The PDK used here is IHP SG13G2 with a modified .lib file: the timing, capacitance and power values were changed, while the .lef, .gds and wire RC files are unchanged. All results below are for the modified .lib, and differ from what the original PDK gives.

===== src/rtl/game_ctrl_if.sv =====
// rtl/game_ctrl_if.sv - handshake/score bundle between a match driver and game_ctrl
// Purpose: groups the match-control inputs and the registered controller outputs.
// Ports (slave = game_ctrl side):
//   in : start, clear, mode[1:0], init_val[SIZE-1:0], winner, loser
//   out: control[1:0], INIT_l[SIZE-1:0], INIT_c, dp_clr, w_count/l_count[MAX_SCORE-1:0],
//        WHO[1:0], GAMEOVER, busy
interface game_ctrl_if #(
    parameter int SIZE      = 4,
    parameter int MAX_SCORE = 4
);
    logic                 start;
    logic                 clear;
    logic [1:0]           mode;
    logic [SIZE-1:0]      init_val;
    logic                 winner;
    logic                 loser;
    logic [1:0]           control;
    logic [SIZE-1:0]      INIT_l;
    logic                 INIT_c;
    logic                 dp_clr;
    logic [MAX_SCORE-1:0] w_count;
    logic [MAX_SCORE-1:0] l_count;
    logic [1:0]           WHO;
    logic                 GAMEOVER;
    logic                 busy;

    modport master (
        output start, clear, mode, init_val, winner, loser,
        input  control, INIT_l, INIT_c, dp_clr, w_count, l_count, WHO, GAMEOVER, busy
    );

    modport slave (
        input  start, clear, mode, init_val, winner, loser,
        output control, INIT_l, INIT_c, dp_clr, w_count, l_count, WHO, GAMEOVER, busy
    );
endinterface


===== src/rtl/game_ctrl.sv =====
// rtl/game_ctrl.sv - match sequencer: load/play/score rounds until one score saturates
// Purpose: drives a counter (control/INIT_l/INIT_c) through rounds, keeps win/lose
//   scores, and reports the match result. All outputs are registered.
// Ports: clk, reset (async active-low), bus (game_ctrl_if.slave).
// Option: define GAME_CTRL_AUTO_RESTART_EN to leave OVER automatically after 8 cycles.
module game_ctrl #(
    parameter int SIZE      = 4,
    parameter int MAX_SCORE = 4
) (
    input  logic        clk,
    input  logic        reset,
    game_ctrl_if.slave  bus
);

    typedef enum logic [2:0] {S_IDLE, S_LOAD, S_PLAY, S_SCORE, S_OVER} state_t;

    state_t               state_q, state_d;
    logic [1:0]           mode_q, mode_d;
    logic [SIZE-1:0]      init_q, init_d;
    logic [MAX_SCORE-1:0] w_count_q, w_count_d;
    logic [MAX_SCORE-1:0] l_count_q, l_count_d;
    logic [1:0]           control_q, control_d;
    logic [SIZE-1:0]      init_l_q, init_l_d;
    logic                 init_c_q, init_c_d;
    logic                 dp_clr_q, dp_clr_d;
    logic [1:0]           who_q, who_d;
    logic                 gameover_q, gameover_d;
    logic                 busy_q, busy_d;
    logic                 abort;
`ifdef GAME_CTRL_AUTO_RESTART_EN
    logic [2:0]           timer_q, timer_d;
`endif

    always_comb begin
        state_d   = state_q;
        mode_d    = mode_q;
        init_d    = init_q;
        w_count_d = w_count_q;
        l_count_d = l_count_q;
        dp_clr_d  = 1'b0;
        abort     = 1'b0;
`ifdef GAME_CTRL_AUTO_RESTART_EN
        timer_d   = 3'd0;
`endif
        case (state_q)
            S_IDLE: begin
                // clear outranks start so an aborting driver never launches a match
                if (!bus.clear && bus.start) begin
                    mode_d  = bus.mode;
                    init_d  = bus.init_val;
                    state_d = S_LOAD;
                end
            end
            S_LOAD: begin
                if (bus.clear) abort = 1'b1;
                else           state_d = S_PLAY;
            end
            S_PLAY: begin
                if (bus.clear) begin
                    abort = 1'b1;
                end else if (bus.winner) begin
                    w_count_d = w_count_q + MAX_SCORE'(1);
                    state_d   = S_SCORE;
                end else if (bus.loser) begin
                    l_count_d = l_count_q + MAX_SCORE'(1);
                    state_d   = S_SCORE;
                end
            end
            S_SCORE: begin
                // a saturated score always ends the match, so counts never wrap
                if (bus.clear) begin
                    abort = 1'b1;
                end else if ((&w_count_q) || (&l_count_q)) begin
                    state_d  = S_OVER;
                    dp_clr_d = 1'b1;
                end else begin
                    state_d = S_LOAD;
                end
            end
            S_OVER: begin
`ifdef GAME_CTRL_AUTO_RESTART_EN
                // timer is zero on the entry cycle; reaching 7 means 8 cycles spent here
                if (bus.clear || (timer_q == 3'd7)) begin
                    state_d   = S_IDLE;
                    w_count_d = '0;
                    l_count_d = '0;
                end else begin
                    timer_d = timer_q + 3'd1;
                end
`else
                if (bus.clear) begin
                    state_d   = S_IDLE;
                    w_count_d = '0;
                    l_count_d = '0;
                end
`endif
            end
            default: state_d = S_IDLE;
        endcase

        if (abort) begin
            state_d   = S_IDLE;
            w_count_d = '0;
            l_count_d = '0;
            dp_clr_d  = 1'b1;
        end

        // outputs are decoded from the next state so they register alongside it
        control_d  = (state_d == S_PLAY) ? mode_d : 2'b00;
        init_l_d   = init_d;
        init_c_d   = (state_d == S_LOAD);
        gameover_d = (state_d == S_OVER);
        busy_d     = (state_d != S_IDLE);
        who_d      = (state_d == S_OVER) ? ((&w_count_d) ? 2'b01 : 2'b10) : 2'b00;
    end

    always_ff @(posedge clk or negedge reset) begin
        if (!reset) begin
            state_q    <= S_IDLE;
            mode_q     <= 2'b00;
            init_q     <= '0;
            w_count_q  <= '0;
            l_count_q  <= '0;
            control_q  <= 2'b00;
            init_l_q   <= '0;
            init_c_q   <= 1'b0;
            dp_clr_q   <= 1'b0;
            who_q      <= 2'b00;
            gameover_q <= 1'b0;
            busy_q     <= 1'b0;
`ifdef GAME_CTRL_AUTO_RESTART_EN
            timer_q    <= 3'd0;
`endif
        end else begin
            state_q    <= state_d;
            mode_q     <= mode_d;
            init_q     <= init_d;
            w_count_q  <= w_count_d;
            l_count_q  <= l_count_d;
            control_q  <= control_d;
            init_l_q   <= init_l_d;
            init_c_q   <= init_c_d;
            dp_clr_q   <= dp_clr_d;
            who_q      <= who_d;
            gameover_q <= gameover_d;
            busy_q     <= busy_d;
`ifdef GAME_CTRL_AUTO_RESTART_EN
            timer_q    <= timer_d;
`endif
        end
    end

    assign bus.control  = control_q;
    assign bus.INIT_l   = init_l_q;
    assign bus.INIT_c   = init_c_q;
    assign bus.dp_clr   = dp_clr_q;
    assign bus.w_count  = w_count_q;
    assign bus.l_count  = l_count_q;
    assign bus.WHO      = who_q;
    assign bus.GAMEOVER = gameover_q;
    assign bus.busy     = busy_q;

endmodule


===== src/flat_wrapper.sv =====
// flat-port wrapper written by rule: the top's interface ports become plain ports
module game_ctrl_flat 
#(
    parameter int SIZE      = 4,
    parameter int MAX_SCORE = 4
)
  (clk, reset, bus_start, bus_clear, bus_mode, bus_init_val, bus_winner, bus_loser, bus_control, bus_INIT_l, bus_INIT_c, bus_dp_clr, bus_w_count, bus_l_count, bus_WHO, bus_GAMEOVER, bus_busy);
  game_ctrl_if #(.SIZE(SIZE), .MAX_SCORE(MAX_SCORE)) bus_i ();
  input  logic clk;
  input  logic reset;
  input wire logic [$bits(bus_i.start)-1:0] bus_start;
  input wire logic [$bits(bus_i.clear)-1:0] bus_clear;
  input wire logic [$bits(bus_i.mode)-1:0] bus_mode;
  input wire logic [$bits(bus_i.init_val)-1:0] bus_init_val;
  input wire logic [$bits(bus_i.winner)-1:0] bus_winner;
  input wire logic [$bits(bus_i.loser)-1:0] bus_loser;
  output wire logic [$bits(bus_i.control)-1:0] bus_control;
  output wire logic [$bits(bus_i.INIT_l)-1:0] bus_INIT_l;
  output wire logic [$bits(bus_i.INIT_c)-1:0] bus_INIT_c;
  output wire logic [$bits(bus_i.dp_clr)-1:0] bus_dp_clr;
  output wire logic [$bits(bus_i.w_count)-1:0] bus_w_count;
  output wire logic [$bits(bus_i.l_count)-1:0] bus_l_count;
  output wire logic [$bits(bus_i.WHO)-1:0] bus_WHO;
  output wire logic [$bits(bus_i.GAMEOVER)-1:0] bus_GAMEOVER;
  output wire logic [$bits(bus_i.busy)-1:0] bus_busy;
  assign bus_i.start = bus_start;
  assign bus_i.clear = bus_clear;
  assign bus_i.mode = bus_mode;
  assign bus_i.init_val = bus_init_val;
  assign bus_i.winner = bus_winner;
  assign bus_i.loser = bus_loser;
  assign bus_control = bus_i.control;
  assign bus_INIT_l = bus_i.INIT_l;
  assign bus_INIT_c = bus_i.INIT_c;
  assign bus_dp_clr = bus_i.dp_clr;
  assign bus_w_count = bus_i.w_count;
  assign bus_l_count = bus_i.l_count;
  assign bus_WHO = bus_i.WHO;
  assign bus_GAMEOVER = bus_i.GAMEOVER;
  assign bus_busy = bus_i.busy;
  game_ctrl #(.SIZE(SIZE), .MAX_SCORE(MAX_SCORE)) u_core (.clk(clk), .reset(reset), .bus(bus_i));
endmodule

===== config.mk =====
export PLATFORM = ihp-sg13g2
export DESIGN_NAME = game_ctrl_flat
export DESIGN_NICKNAME = d
export VERILOG_FILES = /design/src/rtl/game_ctrl_if.sv /design/src/rtl/game_ctrl.sv /design/src/flat_wrapper.sv
export SDC_FILE = /design/constraint.sdc
export NUM_CORES = 1
export LEC_CHECK = 0
export ABC_AREA = 1
export BUFFER_PORTS_ARGS = -buffer_cell sg13g2_buf_4
export CAP_MARGIN = 20
export CORE_MARGIN = 25
export CORE_UTILIZATION = 45
export DETAILED_ROUTE_END_ITERATION = 16
export LIB_FILES = /design/modified/sg13g2_stdcell_typ_1p20V_25C.lib
export PLACE_DENSITY = 0.7
export SETUP_SLACK_MARGIN = 0.05
export SYNTH_ARGS = -nofsm -noshare
export SYNTH_HDL_FRONTEND = slang
export SYNTH_SLANG_ARGS = --single-unit

===== constraint.sdc =====
create_clock -name clk -period 4.25 [get_ports clk]
set_input_delay 0 -clock clk [delete_from_list [all_inputs] [get_ports clk]]
set_output_delay 0 -clock clk [all_outputs]
set_load 0.1 [all_outputs]

===== ihp-sg13g2_excerpts/config.mk =====
# Some lines of ihp-sg13g2/config.mk
# A value set with ?= is a default, which the design's own settings replace.
export DONT_USE_CELLS += \
sg13g2_lgcp_1 \
sg13g2_sighold \
sg13g2_slgcp_1 \
sg13g2_dfrbp_2
export CORE_MARGIN ?= 17.5
export PLACE_DENSITY ?= 0.65
export MIN_ROUTING_LAYER    ?= Metal2
export MAX_ROUTING_LAYER    ?= Metal5

===== ihp-sg13g2_excerpts/tech.lef =====
# Some lines of ihp-sg13g2/lef/sg13g2_tech.lef
LAYER Metal1
  TYPE ROUTING ;
  DIRECTION HORIZONTAL ;
  PITCH 0.42 ;
  WIDTH 0.16 ;
END Metal1
LAYER Metal2
  TYPE ROUTING ;
  DIRECTION VERTICAL ;
  PITCH 0.48 ;
  WIDTH 0.20 ;
END Metal2
LAYER Metal3
  TYPE ROUTING ;
  DIRECTION HORIZONTAL ;
  PITCH 0.42 ;
  WIDTH 0.20 ;
END Metal3
LAYER Metal4
  TYPE ROUTING ;
  DIRECTION VERTICAL ;
  PITCH 0.48 ;
  WIDTH 0.20 ;
END Metal4
LAYER Metal5
  TYPE ROUTING ;
  DIRECTION HORIZONTAL ;
  PITCH 0.42 ;
  WIDTH 0.20 ;
END Metal5
# Some lines of ihp-sg13g2/lef/sg13g2_stdcell.lef
SITE CoreSite
  CLASS CORE ;
  SIZE 0.48 BY 3.78 ;
END CoreSite

===== ihp-sg13g2_excerpts/setRC.tcl =====
# Some lines of ihp-sg13g2/setRC.tcl
# Resistance in kohm and capacitance in pF, per um of wire. Final timing uses extracted values instead.
set_layer_rc -layer Metal2 -resistance 2.53519E-03 -capacitance 1.69121E-04
set_layer_rc -layer Metal3 -resistance 1.54329E-03 -capacitance 1.82832E-04
set_layer_rc -layer Metal4 -resistance 6.31424E-04 -capacitance 1.66454E-04
set_layer_rc -layer Metal5 -resistance 6.84051E-04 -capacitance 8.57431E-05
set_wire_rc -signal -resistance 2.07259E-03 -capacitance 1.73072E-04
set_wire_rc -clock -resistance 2.48603E-03 -capacitance 1.44812E-04

===== ihp-sg13g2_excerpts/modified/cells.lib =====
/* Modified .lib (not the original IHP SG13G2 values) */
/* Excerpt of the modified library that the flow read. Cells: for some kinds of gate, the type with
   the most instances after synthesis (run 1). Some cells of the worst setup path after synthesis
   (run 1) are included. Some of that path's arcs have their delay table, with only the index points
   near the path's slews and loads. Further tables are examples, with their first few index points
   only. Other cells, attributes and tables are omitted. */
/* /design/modified/sg13g2_stdcell_typ_1p20V_25C.lib (modified) */
library (sg13g2_stdcell_typ_1p20V_25C) {
  delay_model : table_lookup;
  capacitive_load_unit (1,pf);
  leakage_power_unit : "1pW";
  time_unit : "1ns";
  voltage_unit : "1V";
  input_threshold_pct_fall : 50;
  input_threshold_pct_rise : 50;
  nom_voltage : 1.2;
  output_threshold_pct_fall : 50;
  output_threshold_pct_rise : 50;
  slew_lower_threshold_pct_fall : 20;
  slew_lower_threshold_pct_rise : 20;
  slew_upper_threshold_pct_fall : 80;
  slew_upper_threshold_pct_rise : 80;
  power_lut_template (POWER_7x7ds1) {
    variable_1 : input_transition_time;
    variable_2 : total_output_net_capacitance;
  }
  lu_table_template (TIMING_DELAY_7x7ds1) {
    variable_1 : input_net_transition;
    variable_2 : total_output_net_capacitance;
  }
  power_lut_template (passive_POWER_7x1ds1) {
    variable_1 : input_transition_time;
  }
  cell (sg13g2_a21oi_1) {
    area : 9.072;
    cell_leakage_power : 191.177;
    pin (Y) {
      direction : "output";
      function : "!((A1*A2)+B1)";
      timing () {
        related_pin : "A1";
        timing_sense : negative_unate;
        timing_type : combinational;
        cell_rise (TIMING_DELAY_7x7ds1) {
          index_1 ("0.0966, 0.174, 0.3294");
          index_2 ("0.001, 0.0234");
          values ( \
            "0.0828185, 0.240725", \
            "0.0988797, 0.271835", \
            "0.118835, 0.3267" \
          );
        }
      }
      internal_power () {
        related_pin : "B1";
        rise_power (POWER_7x7ds1) {
          index_1 ("0.0186, 0.0966");
          index_2 ("0.001, 0.0234");
          values ( \
            "0.00127877, 0.00153391", \
            "0.00124488, 0.00139201" \
          );
        }
      }
    }
    pin (A1) {
      direction : "input";
      capacitance : 0.00283308;
    }
    pin (A2) {
      direction : "input";
      capacitance : 0.00286652;
    }
    pin (B1) {
      direction : "input";
      capacitance : 0.00270559;
    }
  }
  cell (sg13g2_and2_1) {
    area : 9.072;
    cell_leakage_power : 169.26;
    pin (X) {
      direction : "output";
      function : "(A*B)";
      timing () {
        related_pin : "A";
        timing_sense : positive_unate;
        timing_type : combinational;
        cell_rise (TIMING_DELAY_7x7ds1) {
          index_1 ("0.0186, 0.0966");
          index_2 ("0.001, 0.0234, 0.039");
          values ( \
            "0.0769051, 0.156695, 0.207391", \
            "0.114245, 0.195164, 0.245772" \
          );
        }
      }
    }
    pin (A) {
      direction : "input";
      capacitance : 0.00246628;
    }
    pin (B) {
      direction : "input";
      capacitance : 0.00246004;
    }
  }
  cell (sg13g2_buf_8) {
    area : 23.5872;
    cell_leakage_power : 1066.74;
    pin (X) {
      direction : "output";
      function : "A";
      timing () {
        related_pin : "A";
        timing_sense : positive_unate;
        timing_type : combinational;
        cell_rise (TIMING_DELAY_7x7ds1) {
          index_1 ("0.0186, 0.0966");
          index_2 ("0.001, 0.1872");
          values ( \
            "0.108389, 0.249699", \
            "0.181736, 0.325328" \
          );
        }
      }
    }
    pin (A) {
      direction : "input";
      capacitance : 0.00882275;
    }
  }
  cell (sg13g2_dfrbpq_1) {
    area : 48.9888;
    cell_leakage_power : 633.04;
    pin (Q) {
      direction : "output";
      function : "IQ";
      timing () {
        related_pin : "CLK";
        timing_sense : non_unate;
        timing_type : rising_edge;
        cell_rise (TIMING_DELAY_7x7ds1) {
          index_1 ("0.0186, 0.0966");
          index_2 ("0.108, 0.18");
          values ( \
            "0.857814, 1.23227", \
            "0.929222, 1.30391" \
          );
        }
      }
    }
    pin (CLK) {
      direction : "input";
      capacitance : 0.00329592;
      internal_power () {
        rise_power (passive_POWER_7x1ds1) {
          index_1 ("0.0186, 0.0966, 0.174");
          values ( \
            "0.00640714, 0.00618309, 0.0061984" \
          );
        }
      }
    }
    pin (D) {
      direction : "input";
      capacitance : 0.00168935;
    }
    pin (RESET_B) {
      direction : "input";
      capacitance : 0.00605313;
    }
    ff (IQ,IQN) {
      clear : "RESET_B'";
      clocked_on : "CLK";
      next_state : "D";
    }
  }
  cell (sg13g2_inv_1) {
    area : 5.4432;
    cell_leakage_power : 95.7649;
    pin (Y) {
      direction : "output";
      function : "!(A)";
      timing () {
        related_pin : "A";
        timing_sense : negative_unate;
        timing_type : combinational;
        cell_fall (TIMING_DELAY_7x7ds1) {
          index_1 ("0.0186, 0.0966, 0.174");
          index_2 ("0.001, 0.0234, 0.039");
          values ( \
            "0.0200826, 0.0728697, 0.107674", \
            "0.040081, 0.119028, 0.157037", \
            "0.0509109, 0.153414, 0.198134" \
          );
        }
      }
      internal_power () {
        related_pin : "A";
        rise_power (POWER_7x7ds1) {
          index_1 ("0.0186, 0.0966, 0.174");
          index_2 ("0.001, 0.0234, 0.039");
          values ( \
            "0.00133617, 0.00171823, 0.00171297", \
            "0.00133577, 0.00150555, 0.00157301", \
            "0.00149723, 0.00145653, 0.00149728" \
          );
        }
      }
    }
    pin (A) {
      direction : "input";
      capacitance : 0.00398576;
    }
  }
  cell (sg13g2_mux2_1) {
    area : 18.144;
    cell_leakage_power : 539.482;
    pin (X) {
      direction : "output";
      function : "(!S*A0)+(S*A1)";
      timing () {
        related_pin : "A0";
        timing_sense : positive_unate;
        timing_type : combinational;
        cell_rise (TIMING_DELAY_7x7ds1) {
          index_1 ("0.0186, 0.0966");
          index_2 ("0.001, 0.0234");
          values ( \
            "0.0979808, 0.185564", \
            "0.142025, 0.230021" \
          );
        }
      }
    }
    pin (A0) {
      direction : "input";
      capacitance : 0.00266933;
    }
    pin (A1) {
      direction : "input";
      capacitance : 0.00276923;
    }
    pin (S) {
      direction : "input";
      capacitance : 0.0048483;
    }
  }
  cell (sg13g2_nand2_1) {
    area : 7.2576;
    cell_leakage_power : 153.554;
    pin (Y) {
      direction : "output";
      function : "!(A*B)";
      timing () {
        related_pin : "B";
        timing_sense : negative_unate;
        timing_type : combinational;
        cell_fall (TIMING_DELAY_7x7ds1) {
          index_1 ("0.6408, 1.263");
          index_2 ("0.001, 0.0234");
          values ( \
            "0.191429, 0.536764", \
            "0.248273, 0.730041" \
          );
        }
      }
    }
    pin (A) {
      direction : "input";
      capacitance : 0.00383829;
    }
    pin (B) {
      direction : "input";
      capacitance : 0.0039609;
    }
  }
  cell (sg13g2_nor2_1) {
    area : 7.2576;
    cell_leakage_power : 167.505;
    pin (Y) {
      direction : "output";
      function : "!(A+B)";
      timing () {
        related_pin : "B";
        timing_sense : negative_unate;
        timing_type : combinational;
        cell_rise (TIMING_DELAY_7x7ds1) {
          index_1 ("0.0186, 0.0966, 0.174, 0.3294, 0.6408, 1.263");
          index_2 ("0.001, 0.0234");
          values ( \
            "0.0609632, 0.28876", \
            "0.100307, 0.349483", \
            "0.12156, 0.406692", \
            "0.150563, 0.50717", \
            "0.189609, 0.658173", \
            "0.240742, 0.865519" \
          );
        }
      }
    }
    pin (A) {
      direction : "input";
      capacitance : 0.00413532;
    }
    pin (B) {
      direction : "input";
      capacitance : 0.00396992;
    }
  }
  cell (sg13g2_nor2_2) {
    area : 10.8864;
    pin (Y) {
      direction : "output";
      function : "!(A+B)";
      timing () {
        related_pin : "B";
        timing_sense : negative_unate;
        timing_type : combinational;
        cell_fall (TIMING_DELAY_7x7ds1) {
          index_1 ("0.0966, 0.174");
          index_2 ("0.001, 0.0234, 0.039");
          values ( \
            "0.0664493, 0.149726, 0.188237", \
            "0.0835607, 0.194126, 0.243387" \
          );
        }
      }
    }
    pin (A) {
      direction : "input";
      capacitance : 0.00789252;
    }
    pin (B) {
      direction : "input";
      capacitance : 0.00762188;
    }
  }
  cell (sg13g2_o21ai_1) {
    area : 9.072;
    cell_leakage_power : 196.292;
    pin (Y) {
      direction : "output";
      function : "!((A1+A2)*B1)";
      timing () {
        related_pin : "A1";
        timing_sense : negative_unate;
        timing_type : combinational;
        cell_rise (TIMING_DELAY_7x7ds1) {
          index_1 ("0.0186, 0.0966");
          index_2 ("0.001, 0.0234");
          values ( \
            "0.116973, 0.391347", \
            "0.16686, 0.448056" \
          );
        }
      }
    }
    pin (A1) {
      direction : "input";
      capacitance : 0.00343898;
    }
    pin (A2) {
      direction : "input";
      capacitance : 0.00340741;
    }
    pin (B1) {
      direction : "input";
      capacitance : 0.00327382;
    }
  }
}

Results with the modified .lib:
Use of the excerpt's cells after synthesis (run 1)

Cells by type:

| cell             | count | area (um^2) |
|---|---|---|
| inv_1            | 25    | 136.1 |
| dfrbpq_1         | 24    | 1175.7 |
| a21oi_1          | 19    | 172.4 |
| nor2_1           | 13    | 94.3 |
| nand2_1          | 10    | 72.6 |
| and2_1           | 9     | 81.6 |
| mux2_1           | 6     | 108.9 |
| nor2_2           | 3     | 32.7 |
| buf_8            | 1     | 23.6 |
| o21ai_1          | 1     | 9.1 |
| other types (10) | 19    | 221.3 |
| total            | 130   | 2128.3 |

Slew, load and delay along the worst setup path after synthesis (run 1)

OpenSTA, ideal clock, no wires.

Path kind: reg2reg
Launch clock arrival: 0.0000 ns

Arcs:

| cell     | arc      | edge in and out | input slew (ns) | load (pF) | arc delay (ns) |
|---|---|---|---|---|---|
| dfrbpq_1 | CLK to Q | rise to rise    | 0.0000          | 0.1156    | 0.8803 |
| nand2_1  | B to Y   | rise to fall    | 0.8889          | 0.0133    | 0.4328 |
| nor2_1   | B to Y   | fall to rise    | 0.3512          | 0.0097    | 0.2948 |
| a22oi_1  | B2 to Y  | rise to fall    | 0.2564          | 0.0067    | 0.1406 |
| a21oi_1  | A1 to Y  | fall to rise    | 0.2161          | 0.0041    | 0.1292 |
| inv_1    | A to Y   | rise to fall    | 0.0939          | 0.0055    | 0.0551 |
| a21oi_2  | A1 to Y  | fall to rise    | 0.0378          | 0.0159    | 0.1068 |
| nor2_2   | B to Y   | rise to fall    | 0.1199          | 0.0056    | 0.0903 |
| nor2_1   | B to Y   | fall to rise    | 0.0596          | 0.0041    | 0.1143 |
| inv_1    | A to Y   | rise to fall    | 0.1027          | 0.0017    | 0.0435 |

Arrival time: 2.2876 ns
Required time: 4.0231 ns
Slack: 1.7355 ns

Results with the modified .lib:
==> key figures, run 1 <==
Detailed routing
  • Total wire length: 3.87 mm
  • DR WL Metal4: 84 um
  • Vias after detailed routing: 976
  • DR DRC count: 0
  • Via density: ~5.5
  • WL per Instance: 21.9 um
  • Routed wl Metal3: 1.63 mm
  • Initial DRC count: 111
  • Post-route ant nets: 0
  • DRT Pass-1 Iters: 4
  • Wl on Metal2: 2.16 mm

Clock tree
  • Worst-skew pair later-pin latency: 0.45 ns
  • Post-CTS Setup Inserts: 0
  • Hold Buf Count CTS: 8
  • Post-CTS resize count: 0
  • Clock sink count: 24
  • Reg clk slew, reported paths: 0.16 ns
  • CTS buffer count: 5
  • TritonCTS clock tree: built
  • H-tree levels: 2
  • Root Buffer: buf_2
  • Clock tree buffer depth: 2

Worst setup path
  • Slowest stage cell, crit path: dfrbpq_1
  • Crit path top cell by count: a21oi_2
  • Slowest stage delay, CP: 0.61 ns
  • Critical path class: flop to flop
  • Worst setup EP type: flop
  • Critical Path Fanout Max: 8
  • Reg2Reg Depth: 7
  • Worst Setup Start Kind: flop
  • Worst EP arrival: 2.42 ns
  • WP data required: 4.43 ns
  • Crit path cell chain: nor3_2 -> buf_1 -> a21oi_1 -> a21oi_2 -> nor2_2 -> a21oi_2 -> o21ai_1

Placed design
  • Placer Congestion: ~0.5
  • Placed Cells: approximately 160
  • IO Port Bufs: 31
  • DP HPWL: 3.14 mm

STA
  • Max Slew Vio Count: 0
  • Setup Skew: about 0.020 ns
  • Slew @ Worst Pin: 0.466 ns
  • Total Neg Setup Slack: 0 ns
  • Min cycle time layout: 2.24 ns
  • Setup Viol. Count Final: 0
  • Final period utilization: 52.7%
  • Final hold violations: 0
  • RSZ-0062 raised after global routing: no
  • Achievable frequency: 0.447 GHz
  • Pins over their fanout limit: 0
  • Slew margin rel.: 81.4%

Logic synthesis
  • Top cell type's share of synthesized area: between 50% and 60%
  • Cell area after synthesis: 0.00213 mm^2
  • Synth area leader: dfrbpq_1
  • Syn_area_per_cell: 16.4 um^2
  • Post-Syn Instances: 130
  • Area contributors post-synth: dfrbpq_1 55%, a21oi_1 8.1%, inv_1 6.4%
  • Seq/Total Area, Yosys: 55.2%
  • Number of synthesized register bits: 24
  • Synthesized Nets: about 140
  • Yosys warns: 1
  • Netlist cell types: 20

Hold path
  • Worst Hold Class: primary input to flop
  • Hold depth: 5

Layout
  • Commonest non-fill, non-tap cell in the layout: buf_4
  • Register area: 0.00118 mm^2
  • Multi-input logic area: roughly 780 um^2
  • Area Growth Syn to Fin: 29.6%
  • Net count, final: 191
  • Layout cell share with drive strength beyond 1: 25.4%
  • ANT cells: 0
  • Commonest cells after routing, fill and taps aside: 31 x buf_4, 25 x inv_1, 24 x dfrbpq_1
  • Fillcell total: 215
  • Finished Layout Cells: about 180

Global routing
  • Vias in the first global route: ~1k
  • Total gr overflow: 0
  • Largest net degree at the start of global routing: 9
  • Tot GR Track Use: between 4 and 5%
  • Initial antenna violation count: 0
  • First-pass GRT wire length: 6.52 mm

Die
  • Die Span Y: roughly 120 um
  • CORE AREA: roughly 0.0044 mm^2
  • # IOs: 32
  • Core Rows: 17
  • Well Taps: 0
  • Starting Density: 48.6%
  • Die width: 119 um
  • Full die area: roughly 0.014 mm^2

Power and ir drop
  • P_leak: 221 nW
  • P per Cell Area: 231 mW/mm^2
  • Worst VDD drop: between 900 and 1000 uV

Outcome
  • Status: finished clean

Job
  • Max Cap Violations: 0
[cell families (layout without fill, tap and decap cells)]
group	Yosys count	count (layout)	share of synthesized area (%)
AO/OA/AOI/OAI	25	25	11.8
buffers and inverters	28	75	8.27
flip-flops	24	24	55.2
multiplexers	6	6	5.12
AND/OR/NAND/NOR	47	47	19.6
[cell type report]
cell class / instances / area share, %
sequential: 24 / 42.6
timing repair buffer: 44 / 22.4
multi-input combinational: 78 / 28.2
clock buffer: 5 / 1.64
inverter: 26 / 5.20
[through the flow]
step	instance area [um^2]	power [mW]	setup slack, ns	utilization, %	hold WS, ns
finish	2760	0.636	2.01	63.0	0.0234
global route	2760	0.674	1.80	63.0	0.0123
CTS	2760	0.642	2.02	63.0	0.00962
detailed placement	2580	0.578	2.13	58.9	0.327
global placement	2580	0.574	2.19	58.9	0.328
floorplan	2130	0.508	1.74	-	0.182
[where the power goes]
group	switching, mW	internal (mW)
sequential	0.0271	0.226
combinational	0.253	0.0662
clock	0.0499	0.0137
total	0.330	0.306
[critical path: cells and delay by family, from the launching register on]
kind | cells | cell delay, ns
flip-flops | 1 | 0.61
AO/OA/AOI/OAI | 4 | 0.60
buffers and inverters | 1 | 0.35
AND/OR/NAND/NOR | 2 | 0.40
[metal layers]
metal	GRT usage, %	vias up	share of wire (%)
Metal1	-	528	-
Metal2	11.2	428	56
Metal3	6.38	20	42
Metal4	0	0	2.2
Metal5	0	-	0
[Yosys cell counts]
cell,instances
and2_1,9
o21ai_1,1
inv_2,1
buf_2,1
nor3_1,2
and4_1,1
buf_8,1
nor2_1,13
a21oi_2,4
nor3_2,1
a21oi_1,19
nor2_2,3
mux2_1,6
nand2b_1,1
nand3_1,3
inv_1,25
nand2_1,10
dfrbpq_1,24
and3_1,4
a22oi_1,1
[registers in the layout (all words and copies together), names as in the netlist]
| name | cells |
|---|---|
| u_core.bus.l_count | 4 |
| u_core.bus.w_count | 4 |
| u_core.init_q | 4 |
| u_core.bus.WHO | 2 |
| u_core.bus.control | 2 |
| u_core.mode_q | 2 |
| u_core.state_q | 2 |
| u_core.bus.GAMEOVER | 1 |
| u_core.bus.INIT_c | 1 |
| u_core.bus.busy | 1 |
| u_core.bus.dp_clr | 1 |
[final timing paths]
check | slack (ns) | from | end
setup / recovery | 2.01 | u_core.bus.GAMEOVER | u_core.bus.l_count[2]
hold / removal | 0.02 | bus_loser | u_core.bus.l_count[0]
setup reg to reg | 2.01 | u_core.bus.GAMEOVER | u_core.bus.l_count[2]
hold reg to reg | 0.60 | u_core.mode_q[1] | u_core.mode_q[1]
max in group asynchronous | 2.31 | reset | u_core.bus.l_count[3]
min in group asynchronous | 0.69 | reset | u_core.bus.busy
Power figures use the tool's default switching activity.
==> inputs of run 2 (changes only) <==
ABC_AREA = 0   (was 1)
PLACE_DENSITY = 0.72   (was 0.7)
clock period = 2 ns   (was 4.25 ns; I/O delays follow)
Results with the modified .lib:
==> run 2 against run 1 <==
Against the previous run: the flow now finishes with violations (negative setup slack); setup slack got worse by 2.1 ns; sequential share of layout area fell by 4.8 points; non-clock buffer count rose by 34.
==> key figures, run 2 <==
Clock tree
  • Root Buffer: buf_4
  • H-tree levels: 2
  • Clock sink count: 24
  • TritonCTS clock tree: built
  • Reg clk slew, reported paths: roughly 0.10 ns
  • CTS buffer count: 5
  • Worst-skew pair later-pin latency: 0.42 ns
  • Clock tree buffer depth: 2

Detailed routing
  • Post-route ant nets: 0
  • Via density: 5.76
  • Total wire length: 4.84 mm
  • Vias after detailed routing: 1181
  • Initial DRC count: 65
  • Routed wl Metal3: between 2 and 2.5 mm
  • DR DRC count: 0
  • WL per Instance: roughly 24 um
  • DR WL Metal4: 165 um
  • DRT Pass-1 Iters: 4
  • Wl on Metal2: 2.61 mm

Power and ir drop
  • Worst VDD drop: 5390 uV
  • Final Total Pwr: 1.58 mW
  • Switch share: 51.1%
  • Switching power total: about 0.81 mW
  • Seq pwr share: 34.9%
  • P per Cell Area: between 500 and 600 mW/mm^2
  • P_leak: 219 nW
  • Clock share of power: 11.3%
  • Combinational group share of total power: 53.8%
  • P_int: 0.774 mW

Worst setup path
  • Worst Setup Start Kind: flop
  • Reg2Reg Depth: 5
  • Worst EP arrival: 2.25 ns
  • Critical Path Fanout Max: 4
  • Critical path class: flop to flop
  • Worst setup EP type: flop
  • WP data required: 2.15 ns

Layout
  • Commonest cells after routing, fill and taps aside: 37 x buf_1, 36 x buf_4, 13 x dfrbpq_1
  • Commonest non-fill, non-tap cell in the layout: buf_1
  • Fillcell total: 241
  • Final Util: 66.3%
  • Layout cell share with drive strength beyond 1: between 30% and 40%
  • Multi-input logic area: 962 um^2
  • Fin area: 0.00316 mm^2
  • Area Growth Syn to Fin: 41.1%
  • ANT cells: 0
  • Register area: approximately 0.0012 mm^2
  • Net count, final: 216

STA
  • Max Slew Vio Count: 0
  • Pins over their fanout limit: 0
  • Min cycle time layout: 2.11 ns
  • Achievable frequency: 0.475 GHz
  • Setup Skew: around 0.0057 ns
  • Slew margin rel.: 80.8%
  • RSZ-0062 raised after global routing: yes
  • Total Neg Setup Slack: -0.164 ns
  • Setup Viol. Count Final: 3
  • Final Worst Setup Slack: -0.105 ns
  • Slew @ Worst Pin: just under 0.5 ns
  • Final hold violations: 0
  • Final period utilization: 105%

Logic synthesis
  • Top cell type's share of synthesized area: 52.5%
  • Syn_area_per_cell: 17.9 um^2
  • Cell area after synthesis: ~0.0022 mm^2
  • Netlist cell types: 25
  • Most common library cells after synthesis: 24 x dfrbpq_1, 9 x mux2_1, 9 x nor2_1, 9 x o21ai_1, 8 x nand2_1
  • Synth area leader: dfrbpq_1
  • Area contributors post-synth: dfrbpq_1 52%, mux2_1 7.3%, o21ai_1 3.6%
  • Synthesized Nets: 137
  • Most frequent cell after synthesis: dfrbpq_1
  • Number of synthesized register bits: 24
  • Seq/Total Area, Yosys: 52.5%
  • Yosys warns: 1
  • Main synth FF type: dfrbpq_1
  • Post-Syn Instances: approximately 130

Placed design
  • Placer Congestion: 0.508
  • IO Port Bufs: 31
  • Place WS: -0.106 ns
  • DP Area: 0.00284 mm^2
  • DP HPWL: between 3 and 4 mm

Die
  • # IOs: 32
  • Starting Density: between 40% and 50%
  • Die width: 121 um
  • Core Rows: 18
  • Well Taps: 0
  • Full die area: 0.0145 mm^2
  • CORE AREA: 0.00477 mm^2
  • Die Span Y: ~120 um

Global routing
  • First-pass GRT wire length: 7.69 mm
  • Initial antenna violation count: 0
  • Largest net degree at the start of global routing: 9
  • Tot GR Track Use: between 4 and 5%
  • Vias in the first global route: around 1.2k
  • Total gr overflow: 0

Job
  • Max Cap Violations: 0

Hold path
  • Worst Hold Class: primary input to flop
  • Hold depth: 4

Outcome
  • Status: finished with violations
  • Failing checks: negative setup slack
==> run 2: cell types whose count changed in the layout (fill, tap and decap cells not counted), sizes merged, moves of 4 or more <==
cell / before / now
o21ai: 1 / 9
and3: 4 / 0
nand3b: 0 / 5
nor2: 16 / 12
a21oi: 23 / 7
or2: 0 / 4
inv: 26 / 7
buf: 41 / 78
nand4: 0 / 7
==> run 2: layout make-up <==
type                            instances  area share, %
Sequential cell                        24           37.8
Multi-Input combinational cell         88           30.4
Clock buffer                            8           2.98
Inverter                                7           1.20
Timing Repair Buffer                   78           27.6
==> run 2: critical path, stage by stage, from the launching register on <==
cell      delay (ns)
dfrbpq_2        0.42
nor2b_2         0.27
nand4_1         0.30
xor2_1          0.33
or4_1           0.35
nor4_2          0.16
==> run 2: logic make-up after synthesis <==
family                 synth area share, %
AND/OR/NAND/NOR                       25.3
flip-flops                            52.5
AO/OA/AOI/OAI                         8.09
buffers and inverters                 5.59
multiplexers                          7.29
XOR/XNOR                              1.30
==> run 2: through the flow <==
stage | std cells | hold slack [ns]
floorplan | 125 | 0.182
global placement | 179 | 0.330
detailed placement | 179 | 0.330
CTS | 200 | 0.101
global route | 205 | 0.105
finish | 205 | 0.132
==> run 2: power by group through the flow <==
stage / logic [mW] / registers [mW] / clock network (mW)
2_1_floorplan: 0.288 / 0.897 / 0
5_1_grt: 0.915 / 0.564 / 0.203
3_3_place_gp: 0.798 / 0.555 / 0
6_report: 0.851 / 0.551 / 0.179
3_5_place_dp: 0.813 / 0.561 / 0
4_1_cts: 0.836 / 0.553 / 0.189
==> run 2: metal layers <==
metal / GRT usage [%] / vias up / part of all wire [%]
Metal5: 0 / - / 0
Metal2: 12.9 / 528 / 54
Metal1: - / 618 / -
Metal3: 7.47 / 35 / 43
Metal4: 0 / 0 / 3.4
==> run 2: final timing paths <==
kind / startpoint / to / slack, ns
max: u_core.state_q[1] / u_core.bus.WHO[0] / -0.11
min: bus_winner / u_core.bus.l_count[0] / 0.13
max reg2reg: u_core.state_q[1] / u_core.bus.WHO[0] / -0.11
min reg2reg: u_core.init_q[3] / u_core.init_q[3] / 0.60
max in group asynchronous: reset / u_core.init_q[3] / 0.52
min in group asynchronous: reset / u_core.bus.busy / 0.73
==> run 2: what timing repair did <==
item                                    CTS  global route
hold buffers                              8             0
endpoints found under the hold margin    10             0
pin swaps                                 8            11
resized for setup                         6             6
endpoints found under the setup margin   15            18
setup buffers                             5             7
==> inputs of run 3 (changes only) <==
SETUP_SLACK_MARGIN = default   (was 0.05)
Results with the modified .lib:
==> run 3 against run 2 <==
Against the previous run: the flow still finishes with violations (negative setup slack); hold slack worse by 0.024 ns; combinational power down 3.2%; final cell count decreased by 3.4%; fmax decreased by 2.4%; setup slack got worse by 0.052 ns; largest cell class unchanged; largest power group unchanged.
==> key figures, run 3 (synthesis gave the netlist of run 2 again) <==
Detailed routing
  • Initial DRC count: 107
  • Total wire length: 4.83 mm
  • DRT Pass-1 Iters: 4
  • Vias after detailed routing: 1137
  • DR DRC count: 0
  • WL per Instance: 24.4 um
  • Post-route ant nets: 0
  • Via density: around 5.7

Placed design
  • Placed Cells: 180
  • DP HPWL: 3.73 mm
  • Place WS: -0.186 ns
  • DP Area: 0.00284 mm^2
  • Placer Congestion: a little over 0.5
  • IO Port Bufs: 31

Power and ir drop
  • P per Cell Area: about 500 mW/mm^2
  • P_leak: 229 nW
  • Final Total Pwr: between 1.5 and 2 mW
  • Worst VDD drop: ~3500 uV

Clock tree
  • H-tree levels: 2
  • Reg clk slew, reported paths: 0.10 ns
  • Root Buffer: buf_4
  • TritonCTS clock tree: built
  • Clock tree buffer depth: 2
  • Worst-skew pair later-pin latency: 0.42 ns
  • CTS buffer count: 5
  • Clock sink count: 24

Layout
  • Area Growth Syn to Fin: 38.9%
  • Finished Layout Cells: about 200
  • Fillcell total: 227
  • Net count, final: 210
  • Layout cell share with drive strength beyond 1: between 30% and 40%
  • Fin area: 0.00311 mm^2
  • Commonest cells after routing, fill and taps aside: 35 x buf_4, 32 x buf_1, 13 x dfrbpq_1
  • ANT cells: 0
  • Commonest non-fill, non-tap cell in the layout: buf_4
  • Final Util: 65.3%

STA
  • Achievable frequency: 0.463 GHz
  • Hold WS: 0.108 ns
  • Slew margin rel.: about 80%
  • Setup Skew: 0.00235 ns
  • Setup Viol. Count Final: 4
  • Slew @ Worst Pin: 0.497 ns
  • Pins over their fanout limit: 0
  • Final Worst Setup Slack: -0.158 ns
  • RSZ-0062 raised after global routing: yes
  • Total Neg Setup Slack: -0.337 ns
  • Final hold violations: 0
  • Min cycle time layout: 2.16 ns
  • Final period utilization: 108%
  • Max Slew Vio Count: 0

Worst setup path
  • Worst EP arrival: 2.29 ns
  • Crit path buf inv count: 0
  • Critical Path Fanout Max: 4
  • Slowest stage delay, CP: ~0.43 ns
  • Critical path class: flop to flop
  • Worst Setup Start Kind: flop
  • Top delay family on crit path: simple AND/OR/NAND/NOR gates
  • Crit path cell chain: nor2b_2 -> nand4_1 -> xor2_1 -> or4_1 -> nor4_2
  • Slowest stage cell, crit path: dfrbpq_2
  • WP data required: 2.14 ns
  • Worst setup EP type: flop

Die
  • Die Span Y: 121 um
  • CORE AREA: 0.00477 mm^2
  • Full die area: 0.0145 mm^2
  • Well Taps: 0
  • Starting Density: 47.0%
  • # IOs: 32
  • Core Rows: 18
  • Die width: ~120 um

Outcome
  • Status: finished with violations
  • Failing checks: negative setup slack

Global routing
  • Vias in the first global route: 1198
  • Largest net degree at the start of global routing: 9
  • Initial antenna violation count: 0
  • Tot GR Track Use: 4.76%
  • Total gr overflow: 0
  • First-pass GRT wire length: 7.45 mm

Hold path
  • Worst Hold Class: primary input to flop

Job
  • Max Cap Violations: 0
==> run 3: layer usage <==
layer | GRT usage [%] | wire [um] | part of all wire, %
Metal5 | 0 | 0 | 0
Metal4 | 0 | 264 | 5.5
Metal3 | 7.26 | 2050 | 42
Metal2 | 12.4 | 2520 | 52
==> run 3: power by group <==
part / internal, mW / switching [mW]
Sequential: 0.488 / 0.0655
Combinational: 0.212 / 0.612
Clock: 0.0605 / 0.113
Total: 0.761 / 0.790
==> run 3: final cells by class <==
class                      instances  area [um^2]  area share [%]
inverter                           7         38.1            1.22
timing repair buffer              72          835            26.8
multi-input combinational         88          958            30.8
sequential                        24         1200            38.4
clock buffer                       7         87.1            2.80
==> run 3: path summary, 6_finish.rpt <==
kind                                   start               endpoint  slack, ns  depth (start not counted)
max                        u_core.state_q[1]      u_core.bus.WHO[0]      -0.16                          5
min                               bus_winner  u_core.bus.l_count[2]       0.11                          4
max reg2reg                u_core.state_q[1]      u_core.bus.WHO[0]      -0.16                          5
min reg2reg                 u_core.init_q[1]       u_core.init_q[1]       0.59                          1
max in group asynchronous              reset       u_core.init_q[0]       0.50                          3
min in group asynchronous              reset       u_core.mode_q[1]       0.73                          2
==> run 3: tightest hold or removal path, stage by stage <==
cell and delay, ns:
buf_4 0.18, inv_1 0.05, nand4_1 0.10, o21ai_1 0.14
==> run 3: timing repair <==
item                       4_1_cts  5_1_grt
setup endpoints to repair       14       17
gates resized for setup          4        4
hold buffers                     8        0
setup buffers                    6        0
pin swaps                        3        5
hold endpoints to repair        11        0
